[src/rtl/mc_controller_hs.sv]
// rtl/mc_controller_hs.sv - multi-cycle MIPS-subset control FSM with memory handshake, timeout and illegal-opcode trap
// Optional performance counters are built when MC_CTRL_PERFCNT_EN is defined.
module mc_controller_hs #(
  parameter int MEM_TIMEOUT = 15,
  parameter int CNT_WIDTH   = 32
) (
  input  logic                 clk,
  input  logic                 reset,
  input  logic [5:0]           OpCode,
  input  logic [5:0]           Funct,
  input  logic                 Zero,
  input  logic                 mem_ready,
  output logic                 mem_req,
  output logic                 PCWrite,
  output logic                 IorD,
  output logic                 MemRead,
  output logic                 MemWrite,
  output logic                 IRWrite,
  output logic                 MemtoReg,
  output logic                 RegWrite,
  output logic                 PCorData,
  output logic [1:0]           RegDst,
  output logic [1:0]           ALUSrcA,
  output logic [1:0]           ALUSrcB,
  output logic [1:0]           PCSource,
  output logic [3:0]           ALUOp,
  output logic                 ExtOp,
  output logic                 LuiOp,
  output logic                 err,
  output logic [1:0]           err_code,
  output logic [CNT_WIDTH-1:0] cycle_cnt,
  output logic [CNT_WIDTH-1:0] instr_cnt
);

  localparam int WAIT_W = $clog2(MEM_TIMEOUT + 2);

  typedef enum logic [3:0] {
    S_IF, S_ID, S_MADR, S_MRD, S_MWB, S_MWR, S_EXE, S_RWB, S_BR, S_JMP, S_ERR
  } state_t;

  state_t            state, state_nx;
  logic [WAIT_W-1:0] wait_cnt;
  logic [1:0]        err_code_nx;
  logic [2:0]        alu_lo;
  logic              r_type, in_mem, timeout;

  assign r_type  = (OpCode == 6'h00);
  assign in_mem  = (state == S_IF) || (state == S_MRD) || (state == S_MWR);
  // A ready strobe in the same cycle as the limit wins over the trap.
  assign timeout = (MEM_TIMEOUT != 0) && !mem_ready && (wait_cnt == WAIT_W'(MEM_TIMEOUT));

  assign ExtOp = !((OpCode == 6'h0b) || (OpCode == 6'h0c));
  assign LuiOp = (OpCode == 6'h0f);
  assign ALUOp = {OpCode[0], alu_lo};
  assign err   = (state == S_ERR);

  always_ff @(posedge clk) begin
    if (reset) begin
      state    <= S_IF;
      wait_cnt <= '0;
      err_code <= 2'b00;
    end else begin
      state    <= state_nx;
      err_code <= err_code_nx;
      if (state_nx != state)
        wait_cnt <= '0;
      else if (in_mem && !mem_ready)
        wait_cnt <= wait_cnt + WAIT_W'(1);
    end
  end

  always_comb begin
    state_nx    = state;
    err_code_nx = err_code;
    mem_req = 1'b0; PCWrite = 1'b0; IorD = 1'b0; MemRead = 1'b0; MemWrite = 1'b0;
    IRWrite = 1'b0; MemtoReg = 1'b0; RegWrite = 1'b0; PCorData = 1'b0;
    RegDst = 2'b00; ALUSrcA = 2'b00; ALUSrcB = 2'b00; PCSource = 2'b00; alu_lo = 3'b000;
    case (state)
      S_IF: begin
        mem_req = 1'b1; MemRead = 1'b1; ALUSrcB = 2'b01;
        IRWrite = mem_ready; PCWrite = mem_ready;
        if (mem_ready) state_nx = S_ID;
        else if (timeout) begin state_nx = S_ERR; err_code_nx = 2'b10; end
      end
      S_ID: begin
        ALUSrcB = 2'b11;
        case (OpCode)
          6'h00:                      state_nx = (Funct == 6'h08 || Funct == 6'h09) ? S_JMP : S_EXE;
          6'h02, 6'h03:               state_nx = S_JMP;
          6'h08, 6'h09, 6'h0a, 6'h0b,
          6'h0c, 6'h0f:               state_nx = S_EXE;
          6'h23, 6'h2b:               state_nx = S_MADR;
          6'h04, 6'h05:               state_nx = S_BR;
          default: begin state_nx = S_ERR; err_code_nx = 2'b01; end
        endcase
      end
      S_MADR: begin
        ALUSrcA = 2'b01; ALUSrcB = 2'b10;
        state_nx = (OpCode == 6'h23) ? S_MRD : S_MWR;
      end
      S_MRD: begin
        mem_req = 1'b1; MemRead = 1'b1; IorD = 1'b1;
        if (mem_ready) state_nx = S_MWB;
        else if (timeout) begin state_nx = S_ERR; err_code_nx = 2'b10; end
      end
      S_MWB: begin
        RegWrite = 1'b1; MemtoReg = 1'b1;
        state_nx = S_IF;
      end
      S_MWR: begin
        mem_req = 1'b1; MemWrite = 1'b1; IorD = 1'b1;
        if (mem_ready) state_nx = S_IF;
        else if (timeout) begin state_nx = S_ERR; err_code_nx = 2'b10; end
      end
      S_EXE: begin
        if (r_type) begin
          alu_lo  = 3'b010;
          ALUSrcA = (Funct == 6'h00 || Funct == 6'h02 || Funct == 6'h03) ? 2'b10 : 2'b01;
        end else begin
          ALUSrcA = 2'b01; ALUSrcB = 2'b10;
          if (OpCode == 6'h0c) alu_lo = 3'b100;
          else if (OpCode == 6'h0a || OpCode == 6'h0b) alu_lo = 3'b101;
        end
        state_nx = S_RWB;
      end
      S_RWB: begin
        RegWrite = 1'b1;
        RegDst   = r_type ? 2'b01 : 2'b00;
        state_nx = S_IF;
      end
      S_BR: begin
        ALUSrcA = 2'b01; PCSource = 2'b01; alu_lo = 3'b001;
        PCWrite  = (OpCode == 6'h04) ? Zero : !Zero;
        state_nx = S_IF;
      end
      S_JMP: begin
        PCWrite  = 1'b1;
        PCSource = r_type ? 2'b11 : 2'b10;
        if (OpCode == 6'h03 || (r_type && Funct == 6'h09)) begin
          RegWrite = 1'b1; PCorData = 1'b1;
          RegDst   = r_type ? 2'b01 : 2'b10;
        end
        state_nx = S_IF;
      end
      default: state_nx = S_ERR;
    endcase
  end

`ifdef MC_CTRL_PERFCNT_EN
  logic [CNT_WIDTH-1:0] cyc_q, ins_q;

  always_ff @(posedge clk) begin
    if (reset) begin
      cyc_q <= '0;
      ins_q <= '0;
    end else begin
      if (state != S_ERR) cyc_q <= cyc_q + CNT_WIDTH'(1);
      if (state_nx == S_IF && state != S_IF) ins_q <= ins_q + CNT_WIDTH'(1);
    end
  end

  assign cycle_cnt = cyc_q;
  assign instr_cnt = ins_q;
`else
  assign cycle_cnt = '0;
  assign instr_cnt = '0;
`endif

endmodule

[config.mk]
export PLATFORM = asap7
export DESIGN_NAME = mc_controller_hs
export DESIGN_NICKNAME = d
export VERILOG_FILES = /design/src/rtl/mc_controller_hs.sv
export SDC_FILE = /design/constraint.sdc
export NUM_CORES = 1
export LEC_CHECK = 0
export BUFFER_PORTS_ARGS = -buffer_cell BUFx2_ASAP7_75t_R
export CAP_MARGIN = 10
export CORE_ASPECT_RATIO = 0.5
export CORE_MARGIN = 1
export CORE_UTILIZATION = 45
export CORNER = TC
export DETAILED_ROUTE_END_ITERATION = 10
export PLACE_DENSITY = 0.83
export SLEW_MARGIN = 20
export SYNTH_ARGS = -nofsm -noshare
export SYNTH_HDL_FRONTEND = slang
export SYNTH_SLANG_ARGS = --single-unit
[constraint.sdc]
# times in ps, capacitances in fF
create_clock -name clk -period 380 [get_ports clk]
set_input_delay 19 -clock clk [delete_from_list [all_inputs] [get_ports clk]]
set_output_delay 19 -clock clk [all_outputs]
set_load 2 [all_outputs]
# Word level (Yosys, flattened, before mapping)

Cells that the tools add are included.

Logic and storage cells: 104
Register bits after elaboration: 11
Output and inout bits: 90

Multiplexer cells: 38
Reduce and logical (&&, ||, !) cells: 31
Add/subtract/negate cells: 1
Equal/unequal tests: 31

Operators by type and width:

| kind                  | count |
|---|---|
| $eq A6 B4 Y1 const B  | 8 |
| $pmux W4 S7           | 1 |
| $eq A6 B2 Y1 const B  | 4 |
| $mux W4               | 5 |
| $pmux W4 S5           | 1 |
| $eq A4 B3 Y1 const B  | 4 |
| $mux W2               | 8 |
| $pmux W2 S2           | 4 |
| $reduce_or A2 Y1      | 8 |
| $reduce_or A13 Y1     | 1 |
| $eq A4 B4 Y1 const B  | 3 |
| $eq A6 B3 Y1 const B  | 2 |
| $eq A6 B6 Y1 const B  | 2 |
| $logic_not A6 Y1      | 2 |
| $mux W3               | 4 |
| $mux W1               | 11 |
| $eq A4 B2 Y1 const B  | 2 |
| $logic_or A1 B1 Y1    | 8 |
| $pmux W2 S4           | 1 |
| $pmux W3 S2           | 1 |
| $reduce_or A6 Y1      | 1 |
| $add A5 B1 Y5 const B | 1 |
| $eq A5 B4 Y1 const B  | 1 |
| $eq A4 B1 Y1 const B  | 1 |
| 12 further kinds      | 17 |

# Longest topological paths before layout

Gate-level depths: netlist of run 1.

Depth after elaboration: 7
Mapped depth: 7

# Worst setup path after synthesis of run 1

OpenSTA, ideal clock, no wires.

Path type: reg-to-reg
Start: reg state[2]
End: reg wait_cnt[0]
Cell stages (with the launch flop): 8
Path buffers: 1
Setup slack: 85.2 ps
Library setup time: 20.5 ps
Arrival: 274.4 ps
Path through: DFFHQNx1 > BUFx2 > AND3x1 > AO21x1 > NAND2x1 > OA22x2 > AND3x1 > AND4x2

Longest elaborated chain between the ends: 5
Elaborated cells between the ends (all ways): 21
Classes of those cells: eq/ne: 10; mux: 5; reduce/logical: 6

Ends and longest elaborated chain:

| element                                                         | line | RTL |
|---|---|---|
| start: declaration                                              | 41   | `state_t state, state_nx;` |
| start signal: assignment                                        | 63   | `state <= state_nx;` |
| $eq A4 B4 Y1, or another cell as far along                      | 78   | `case (state)` |
| $reduce_or A4 Y1 (no source line), or another cell as far along | -    |  |
| $pmux W4 S7                                                     | 78   |  |
| $ne A4 B4 Y1                                                    | 65   | `if (state_nx != state)` |
| $reduce_or A2 Y1 (no source line)                               | -    |  |
| end signal: assignment                                          | 68   | `wait_cnt <= wait_cnt + WAIT_W'(1);` |
| end: declaration                                                | 42   | `logic [WAIT_W-1:0] wait_cnt;` |

Parallel ways exist; a longest one is shown, timed or not.
A chain may end at the register's enable or synchronous reset.

# Final worst setup path of run 1

Start: reg state[1]
End: out ALUOp[0]

Longest elaborated chain between the ends: 2
Elaborated cells between the ends (all ways): 3
Classes of those cells: eq/ne: 2; mux: 1

Ends and longest elaborated chain:

| element                                             | line | RTL |
|---|---|---|
| $eq A4 B4 Y1 / $eq A4 B3 Y1 (equally long branches) | 78   |  |
| $pmux W3 S2 (*)                                     | 78   |  |
| end: declaration                                    | 26   | `output logic [3:0] ALUOp,` |

Every way passes the cells marked *; elsewhere a longest branch is shown, timed or not.

==> results of run 1 <==
through the flow:
stage | hold WS (ps) | total power, uW
5_1_grt | 6.301 | 167.5
3_5_place_dp | 38.55 | 139.5
2_1_floorplan | 13.71 | 131.1
3_3_place_gp | 39.07 | 138.9
6_report | 8.013 | 162.0
4_1_cts | 8.154 | 160.4
path summary, 6_finish.rpt:
kind                    start          end  slack [ps]  cells past startpoint
setup / recovery     state[1]     ALUOp[0]          39                      5
hold / removal          reset     state[3]           8                      3
setup reg to reg     state[2]  wait_cnt[4]          57                      5
hold reg to reg   err_code[0]  err_code[0]          70                      2
synth_stat cells:
library cell   n  area (um2)
AND2x2        10      0.8748
AND3x1        17       1.487
AND4x1         7      0.7144
AND4x2         5      0.5832
AND5x1         2      0.2333
AO21x1        14       1.225
AO221x1        1      0.1458
AO22x1         2      0.2624
AO32x1         2      0.2333
AO33x2         2      0.2916
AOI211x1       1      0.1750
AOI21x1        1      0.1166
BUFx2         75       5.468
DFFHQNx1      11       3.208
INVx1         19      0.8311
INVx2          1     0.05832
NAND2x1        5      0.4374
NOR2x1         7      0.6124
NOR3x1         1      0.1604
OA211x2        4      0.4666
OA21x2         7      0.7144
OA22x2         1      0.1458
OAI21x1        3      0.3499
OR2x2          7      0.6124
OR3x1          7      0.6124
OR4x1          4      0.4082
OR5x1          2      0.2333
TIELOx1        1     0.04374
XNOR2x2        7       1.123
XOR2x2         1      0.1604
worst register-to-register path, stage delays in order (launching register included):
cell      delay, ps
DFFHQNx1         90
INVx1            63
AND4x1           50
AND4x1           37
OR3x1            31
AND4x2           40
per-layer routing:
layer  vias up  GRT usage (%)  routed length, um
M1         719              -                  -
M5           0          2.728                 32
M3         187          12.59                202
M7           -              0                  0
M6           0              0                  0
M4          57          5.193                 95
M2         922          13.62                152
timing repair:
item | 4_1_cts | 5_1_grt
gates resized for setup | 0 | 0
endpoints found under the hold margin | 2 | 0
hold buffers | 1 | 0
cells by family (layout without fill, tap and decap cells):
| logic type | count (synthesis) | count (layout) | synth area share (%) |
|---|---|---|---|
| and+or+nand+nor | 74 | 74 | 31.70 |
| xor gates and xnor gates | 8 | 8 | 5.836 |
| other | 1 | 64 | 0.1989 |
| DFF | 11 | 11 | 14.59 |
| AOI/OAI and AO/OA | 38 | 38 | 18.77 |
| buffers and inverters | 95 | 68 | 28.91 |
layout make-up:
cell class	instances	area, um2	area share (%)
clock buffers	4	0.2916	1.222
inverters	20	0.8894	3.729
multi-input cells	120	12.38	51.89
flip-flops and latches	11	3.208	13.45
well taps	36	1.050	4.401
tie cells	64	2.799	11.74
repair buffers	44	3.237	13.57
state kept, by name, indices dropped and copies added, names as in the netlist:
| signal | flops |
|---|---|
| state | 4 |
| wait_cnt | 5 |
| err_code | 2 |
power breakdown:
group	internal, uW	switching (uW)	leakage, uW
Sequential	39.8	6.00	0.00243
Clock	10.7	11.6	0.000273
Combinational	41.4	52.5	0.0175
==> run_results.csv, run 1 <==
group,metric,value,unit
drt,drt_iter0_markers,34,
grt,grt_usage,6.889,%
cts,cts_sinks,11,
placed_design,pre_cts_slack,59.48,ps
critical_path,worst-path-buf-inv,2,
timing,setup_viol,0,
placed_design,hpwl,410.1,um
logic_synthesis,yosysWarnings,1,
grt,grt_pass1_vias,1783,
drt,route.detailed.drc,0,
timing,worst_slew_pin_slew,102.9,ps
critical_path,cp_slowest_cell,"DFFHQNx1",
cts,cts_buffers,3,
timing,skew,2.234,ps
finish,fin_cells,299,
finish,final_common_cell,"TIELOx1",
pwr,p_per_area,6793,mW/mm2
critical_path,critPathLaunchType,"flop",
finish,fin_util,49.94,%
timing,final-hold-violation-count,0,
timing,maxSlewViolCount,0,
run_status,status,"finished clean",
finish,drive_gt1_share,35.36,%
placed_design,gp_congestion,0.5289,
critical_path,cp-end-kind,"primary output",
logic_synthesis,synth_area_per_cell,0.09686,um2
timing,post-route-min-period,340.7,ps
critical_path,critPathArrivalTime,322,ps
critical_path,path_delay_family,"flip-flops",
pwr,vdd_ir_drop_max,1.412,mV
finish,diodes,0,
drt,detail-route-antenna-nets,0,
job,cap_violations,0,
logic_synthesis,synth.distinct_cells,30,
floorplanning,die_w,11.89,um
cts,path_clk_slew,21,ps
cts,clock_latency,40,ps
grt,grt_max_degree,17,
timing,layout_setup_ws,39.28,ps
floorplanning,rows,18,
timing,fin_tns_setup,0,ps
drt,drt_pass1_iterations,3,
timing,max_slew_margin,67.86,%
critical_path,crit_chain,"INVx1, AND3x1, AND2x2, AO33x2, BUFx2",
timing,rsz0062_at_grt,"no",
floorplanning,core-area,47.76,um2
critical_path,cp_max_fo,12,
grt,grt_overflow,0,
finish,finalInstanceArea,23.85,um2
drt,wl,483,um
finish,final_cell_mix,"TIELOx1 (64), BUFx2 (46), INVx1 (19), AND3x1 (17), AO21x1 (14)",
finish,area_delta_synth_final,8.486,%
drt,routedWlPerCell,1.615,um
pwr,total_leakage_power,0.02020,uW
floorplanning,io_pins,106,
timing,fmax,2935,MHz
cts,postCtsSetupRepairBufs,0,
finish,fillCellCount,251,
logic_synthesis,synthCells,227,
placed_design,placed_cells_incl_taps,294,
finish,nets,280,
critical_path,crit_type,"reg -> out",
critical_path,crit_required,361,ps
cts,clk_path_buf_depth,2,
logic_synthesis,seq_area_frac_synth,14.59,%
cts,cts_root_buf,"BUFx2",
logic_synthesis,ys_ff_latch,11,
logic_synthesis,synth_area,21.99,um2
cts,cts_tree,"done",
grt,grt_pass1_wl,765,um
drt,vias_per_cell,6.304,
hold_path,hold_path.class,"in -> reg",
floorplanning,die_y,6.943,um
floorplanning,die_area,82.52,um2
placed_design,io_buffers,41,
floorplanning,start_util,46.03,%
timing,min_period_over_period,89.66,%
placed_design,post_dp_cell_area,23.49,um2
cts,ctsHtreeMaxLevel,1,
critical_path,cpPeakStageDelay,90,ps
drt,num_vias,1885,
No activity file was read; power rests on OpenSTA's default activity.
==> run 2: changes to the inputs <==
--- a/config.mk
+++ b/config.mk
@@ -7,7 +7,7 @@
 export LEC_CHECK = 0
 export BUFFER_PORTS_ARGS = -buffer_cell BUFx2_ASAP7_75t_R
 export CAP_MARGIN = 10
-export CORE_ASPECT_RATIO = 0.5
+export CORE_ASPECT_RATIO = 0.8
 export CORE_MARGIN = 1
 export CORE_UTILIZATION = 45
 export CORNER = TC
==> run 2 against run 1 <==
Against the previous run:
- design area increased by 0.98%
- first-iteration DRC count increased by 26%
- register-to-register slack about the same
- critical path type unchanged
- critical endpoint unchanged
==> run_results.csv, run 2 (synthesis gave the netlist of run 1 again) <==
group,metric,value,unit
cts,postCtsSetupRepairBufs,0,
cts,path_clk_slew,22,ps
timing,whs,7.592,ps
placed_design,placed_cells_incl_taps,302,
pwr,p_total,162.3,uW
finish,nets,280,
drt,routedWlPerCell,1.651,um
critical_path,critPathArrivalTime,326,ps
floorplanning,core-area,46.19,um2
floorplanning,io_pins,106,
critical_path,reg2reg_to,"wait_cnt[0]",
cts,postCtsResizedCells,0,
timing,final-hold-violation-count,0,
cts,cts_buffers,3,
timing,post-route-min-period,344.8,ps
hold_path,hold_path.class,"in -> reg",
timing,rsz0062_at_grt,"no",
drt,drt_pass1_iterations,3,
finish,area_delta_synth_final,9.547,%
timing,max_slew_margin,68.72,%
finish,reg_top3,"wait_cnt: 5 flops, state: 4 flops, err_code: 2 flops",
timing,fmax,2900,MHz
cts,cts_root_buf,"BUFx2",
timing,maxSlewViolCount,0,
timing,min_period_over_period,90.75,%
grt,grt_pass1_wl,785,um
timing,setup_viol,0,
cts,clk_path_buf_depth,2,
critical_path,r2r_cells,7,
timing,skew,2.984,ps
placed_design,io_buffers,41,
drt,detail-route-antenna-nets,0,
floorplanning,die_area,80.98,um2
finish,final_cell_mix,"TIELOx1 (64), BUFx2 (46), INVx1 (19), AND3x1 (17), AO21x1 (14)",
floorplanning,die_w,9.814,um
floorplanning,start_util,47.60,%
grt,grt_usage,7.416,%
finish,diodes,0,
drt,vias_per_cell,6.160,
grt,grt_max_degree,15,
cts,cts_tree,"done",
placed_design,hpwl,434.6,um
pwr,vdd_ir_drop_max,2.071,mV
timing,worst_slew_pin_slew,100.1,ps
critical_path,regToRegStartpoint,"state[1]",
floorplanning,die_y,8.251,um
finish,largest_reg_flops,5,
job,cap_violations,0,
critical_path,crit_required,361,ps
critical_path,cp_max_fo,12,
drt,num_vias,1891,
hold_path,holdPathEnd,"state[3]",
placed_design,gp_congestion,0.5374,
grt,grt_pass1_vias,1785,
hold_path,min_from,"reset",
run_status,status,"finished clean",
critical_path,critPathLaunchType,"flop",
pwr,total_leakage_power,0.02020,uW
finish,regMostFlops,"wait_cnt",
cts,cts_hold_buffers,1,
cts,clock_latency,41,ps
floorplanning,rows,22,
drt,route.detailed.drc,0,
hold_path,hold_depth,3,
drt,wl,507,um
finish,drive_gt1_share,35.36,%
cts,ctsHtreeMaxLevel,1,
critical_path,cp-end-kind,"primary output",
grt,grt_overflow,0,
cts,cts_sinks,11,
timing,fin_tns_setup,0,ps
drt,drt_iter0_markers,43,
critical_path,r2r_setup_slack,58,ps
finish,final_common_cell,"TIELOx1",
finish,fin_cells,307,
pwr,p_per_area,6737,mW/mm2
critical_path,crit_type,"reg -> out",
==> run 2: cell counts in the layout (fill, tap and decap cells not counted) <==
No cell type changed its count.
==> run 2: where the power goes <==
part	total, uW	switching (uW)	internal (uW)
registers	45.7	5.83	39.8
clock network	22.2	11.6	10.7
logic	94.4	52.9	41.4
==> run 2: cell type report <==
| type | instances | area, um2 |
|---|---|---|
| sequential | 11 | 3.208 |
| tie | 64 | 2.799 |
| clock buffer | 4 | 0.2916 |
| timing repair buffer | 44 | 3.237 |
| fill | 269 | 22.10 |
| inverter | 20 | 0.8894 |
| multi-input combinational | 120 | 12.38 |
| tap | 44 | 1.283 |
==> run 2: worst max-delay path by stage <==
stage	startpoint	endpoint	depth (start not counted)
2_1_floorplan	state[2]	wait_cnt[0]	7
3_3_place_gp	state[2]	wait_cnt[0]	6
3_5_place_dp	state[1]	wait_cnt[0]	7
4_1_cts	state[1]	ALUOp[0]	6
5_1_grt	state[1]	ALUOp[0]	6
6_report	state[1]	ALUOp[0]	6
==> run 2: through the flow <==
step,setup WS [ps],area [um2],utilization [%]
final,35.16,24.09,52.15
after CTS,35.37,24.09,52.15
after global placement,65.72,23.72,51.36
after global routing,22.25,24.09,52.15
after detailed placement,60.19,23.72,51.36
after floorplan,85.17,24.74,-
==> run 2: metal layers <==
metal	routed length (um)	track usage [%]	up-vias
M4	74	3.976	66
M6	0	0	0
M7	0	0	-
M1	-	-	719
M2	173	16.07	904
M5	45	3.219	0
M3	214	13.15	202
==> run 2: worst max-delay path: stages (launching register included) <==
cell,delay [ps]
DFFHQNx1,79
BUFx3,41
INVx1,33
AND3x1,49
AND2x2,31
AO33x2,29
BUFx2,21
==> run 3: changes to the inputs <==
==> config.mk (replaced) <==
export PLATFORM = asap7
export DESIGN_NAME = mc_controller_hs
export DESIGN_NICKNAME = d
export VERILOG_FILES = /design/src/rtl/mc_controller_hs.sv
export SDC_FILE = /design/constraint.sdc
export NUM_CORES = 1
export LEC_CHECK = 0
export ABC_AREA = 1
export BUFFER_PORTS_ARGS = -buffer_cell BUFx2_ASAP7_75t_R
export CAP_MARGIN = 5
export CORE_ASPECT_RATIO = 0.8
export CORE_MARGIN = 1
export CORE_UTILIZATION = 48
export CORNER = TC
export DETAILED_ROUTE_END_ITERATION = 10
export PLACE_DENSITY = 0.84
export SLEW_MARGIN = 25
export SYNTH_ARGS = -nofsm -noshare
export SYNTH_HDL_FRONTEND = slang
export SYNTH_SLANG_ARGS = --single-unit
==> run 3 against run 2 <==
Against the previous run:
- worst hold slack improved by 0.17 ps
- sequential cell count did not move
- routed wire length rose by 1.6%
- critical endpoint is now wait_cnt[0]
- total power rose by 75%
- critical path depth rose by 2
- sequential power rose by 31%
==> run_results.csv, run 3 <==
group,metric,value,unit
critical_path,critPathArrivalTime,351,ps
pwr,internal_power,127.9,uW
pwr,p_per_area,10240,mW/mm2
grt,grt_overflow,0,
critical_path,cp_max_fo,7,
logic_synthesis,synth_top_cells_by_area,"BUFx2 (18%), DFFHQNx1 (12%), NOR2x1 (8.8%), OAI21x1 (6.4%), AOI21x1 (5.4%)",
floorplanning,io_pins,106,
logic_synthesis,async_flop_share,0,%
timing,worst_slew_pin_slew,94.23,ps
timing,post-route-min-period,322.3,ps
pwr,p_sw_share,55.06,%
grt,grt_pass1_wl,816,um
timing,rsz0062_at_grt,"no",
floorplanning,core-area,50.64,um2
logic_synthesis,netlist_top_cells_count,"BUFx2 (65), INVx1 (32), NOR2x1 (26)",
grt,grt_max_degree,9,
critical_path,crit_required,408,ps
job,cap_violations,0,
cts,clk_path_buf_depth,2,
floorplanning,rows,23,
finish,nets,314,
grt,grt_usage,7.359,%
timing,min_period_over_period,84.82,%
grt,grt_pass1_vias,1909,
cts,clock_latency,39,ps
logic_synthesis,synthFlopType,"DFFHQNx1",
critical_path,critPathLaunchType,"flop",
cts,postCtsSetupRepairBufs,0,
cts,path_clk_slew,20,ps
cts,postCtsResizedCells,0,
finish,final_common_cell,"TIELOx1",
timing,maxSlewViolCount,0,
pwr,p_comb_share,71.4,%
finish,fin_util,54.91,%
hold_path,hold_path.class,"in -> reg",
finish,reg_top3,"wait_cnt: 5 flops, state: 4 flops, err_code: 2 flops",
pwr,p_sw,156.7,uW
floorplanning,die_w,10.18,um
floorplanning,die_y,8.545,um
finish,drive_gt1_share,28.96,%
drt,routedWlPerCell,1.501,um
pwr,clockPowerShare,7.6,%
cts,cts_hold_buffers,1,
logic_synthesis,seq_area_frac_synth,12.48,%
finish,diodes,0,
floorplanning,die_area,87.00,um2
pwr,p_seq_share,21.0,%
placed_design,io_buffers,41,
logic_synthesis,synth_area,25.71,um2
drt,wl,515,um
cts,cts_buffers,3,
logic_synthesis,synthCells,258,
critical_path,r2r_setup_slack,58,ps
cts,cts_tree,"done",
cts,cts_sinks,11,
placed_design,hpwl,460,um
drt,vias_per_cell,5.603,
logic_synthesis,yosysWarnings,1,
finish,regMostFlops,"wait_cnt",
run_status,status,"finished clean",
drt,detail-route-antenna-nets,0,
placed_design,post_dp_cell_area,27.44,um2
finish,area_delta_synth_final,8.166,%
timing,fmax,3103,MHz
cts,cts_root_buf,"BUFx2",
drt,num_vias,1922,
pwr,vdd_ir_drop_max,3.331,mV
logic_synthesis,synth.distinct_cells,31,
placed_design,gp_congestion,0.5643,
timing,final-hold-violation-count,0,
timing,fin_tns_setup,0,ps
critical_path,crit_type,"reg -> reg",
logic_synthesis,synth_area_per_cell,0.09963,um2
finish,final_cell_mix,"TIELOx1 (64), BUFx2 (46), INVx1 (32), NOR2x1 (26), NAND2x1 (16)",
logic_synthesis,synth_top_cell_by_area,"BUFx2",
logic_synthesis,yosysMostFrequentCell,"BUFx2",
drt,drt_pass1_iterations,2,
drt,drt_iter0_markers,7,
drt,route.detailed.drc,0,
logic_synthesis,synthDominantCellAreaShare,18.43,%
timing,skew,2.112,ps
logic_synthesis,ys_ff_latch,11,
floorplanning,start_util,50.76,%
timing,setup_viol,0,
cts,ctsHtreeMaxLevel,1,
finish,largest_reg_flops,5,
pwr,total_leakage_power,0.02256,uW
timing,max_slew_margin,70.55,%
critical_path,cp-end-kind,"flop",
finish,finalInstanceArea,27.80,um2
## run 3: layout make-up
type                       instances  area [um2]
tie                               64       2.799
clock buffer                       4      0.2916
fill                             299       22.83
multi-input combinational        136       15.18
sequential                        11       3.208
tap                               46       1.341
inverter                          40       1.925
timing repair buffer              42       3.062
## run 3: power by group through the flow
stage / Clock [uW] / Combinational (uW) / Sequential, uW
global route: 22.7 / 213 / 60.5
CTS: 21.7 / 203 / 59.7
finish: 21.5 / 203 / 59.8
detailed placement: 0 / 202 / 61.2
global placement: 0 / 201 / 60.9
floorplan: 0 / 187 / 53.7
## run 3: final timing paths
path                             startpoint           to  depth (start not counted)
worst min-delay path                  reset  err_code[0]                          3
worst min register to register  err_code[0]  err_code[0]                          2
worst max-delay path               state[1]  wait_cnt[0]                          8
worst max register to register     state[1]  wait_cnt[0]                          8
## run 3: routing by layer
layer	wire length, um	global-route usage (%)	vias to the layer above	share of wire [%]
M1	-	-	751	-
M6	0	0	0	0
M7	0	0	-	0
M5	53	4.128	0	10
M3	213	12.75	182	41
M4	87	4.400	64	17
M2	161	15.27	925	31
## run 3: critical path, cell delays in order, from the launching register on
cell	delay [ps]
DFFHQNx1	89
NAND2x1	44
INVx2	20
OAI21x1	25
AOI21x1	31
AND2x4	31
NOR3x1	16
OAI21x1	32
NOR3x1	21
## run 3: logic make-up (layout without fill, tap and decap cells)
logic type      count (synthesis)  in the layout  synth area share [%]
buf+inv                       110             86                 28.30
other cells                     1             64                0.1702
flops                          11             11                 12.48
compound gates                 40             40                 17.47
xor+xnor                        5              5                 3.120
simple gates                   91             91                 38.46
## run 3: per-stage QoR
stage | setup WS [ps] | instances | power (uW) | hold WS (ps)
4_1_cts | 61.15 | 343 | 284.9 | 8.079
2_1_floorplan | 96.22 | 321 | 240.8 | 13.71
3_5_place_dp | 59.71 | 338 | 263.6 | 38.31
3_3_place_gp | 67.02 | 338 | 261.5 | 38.30
5_1_grt | 46.45 | 343 | 296.7 | 9.319
6_report | 57.70 | 343 | 284.6 | 7.764
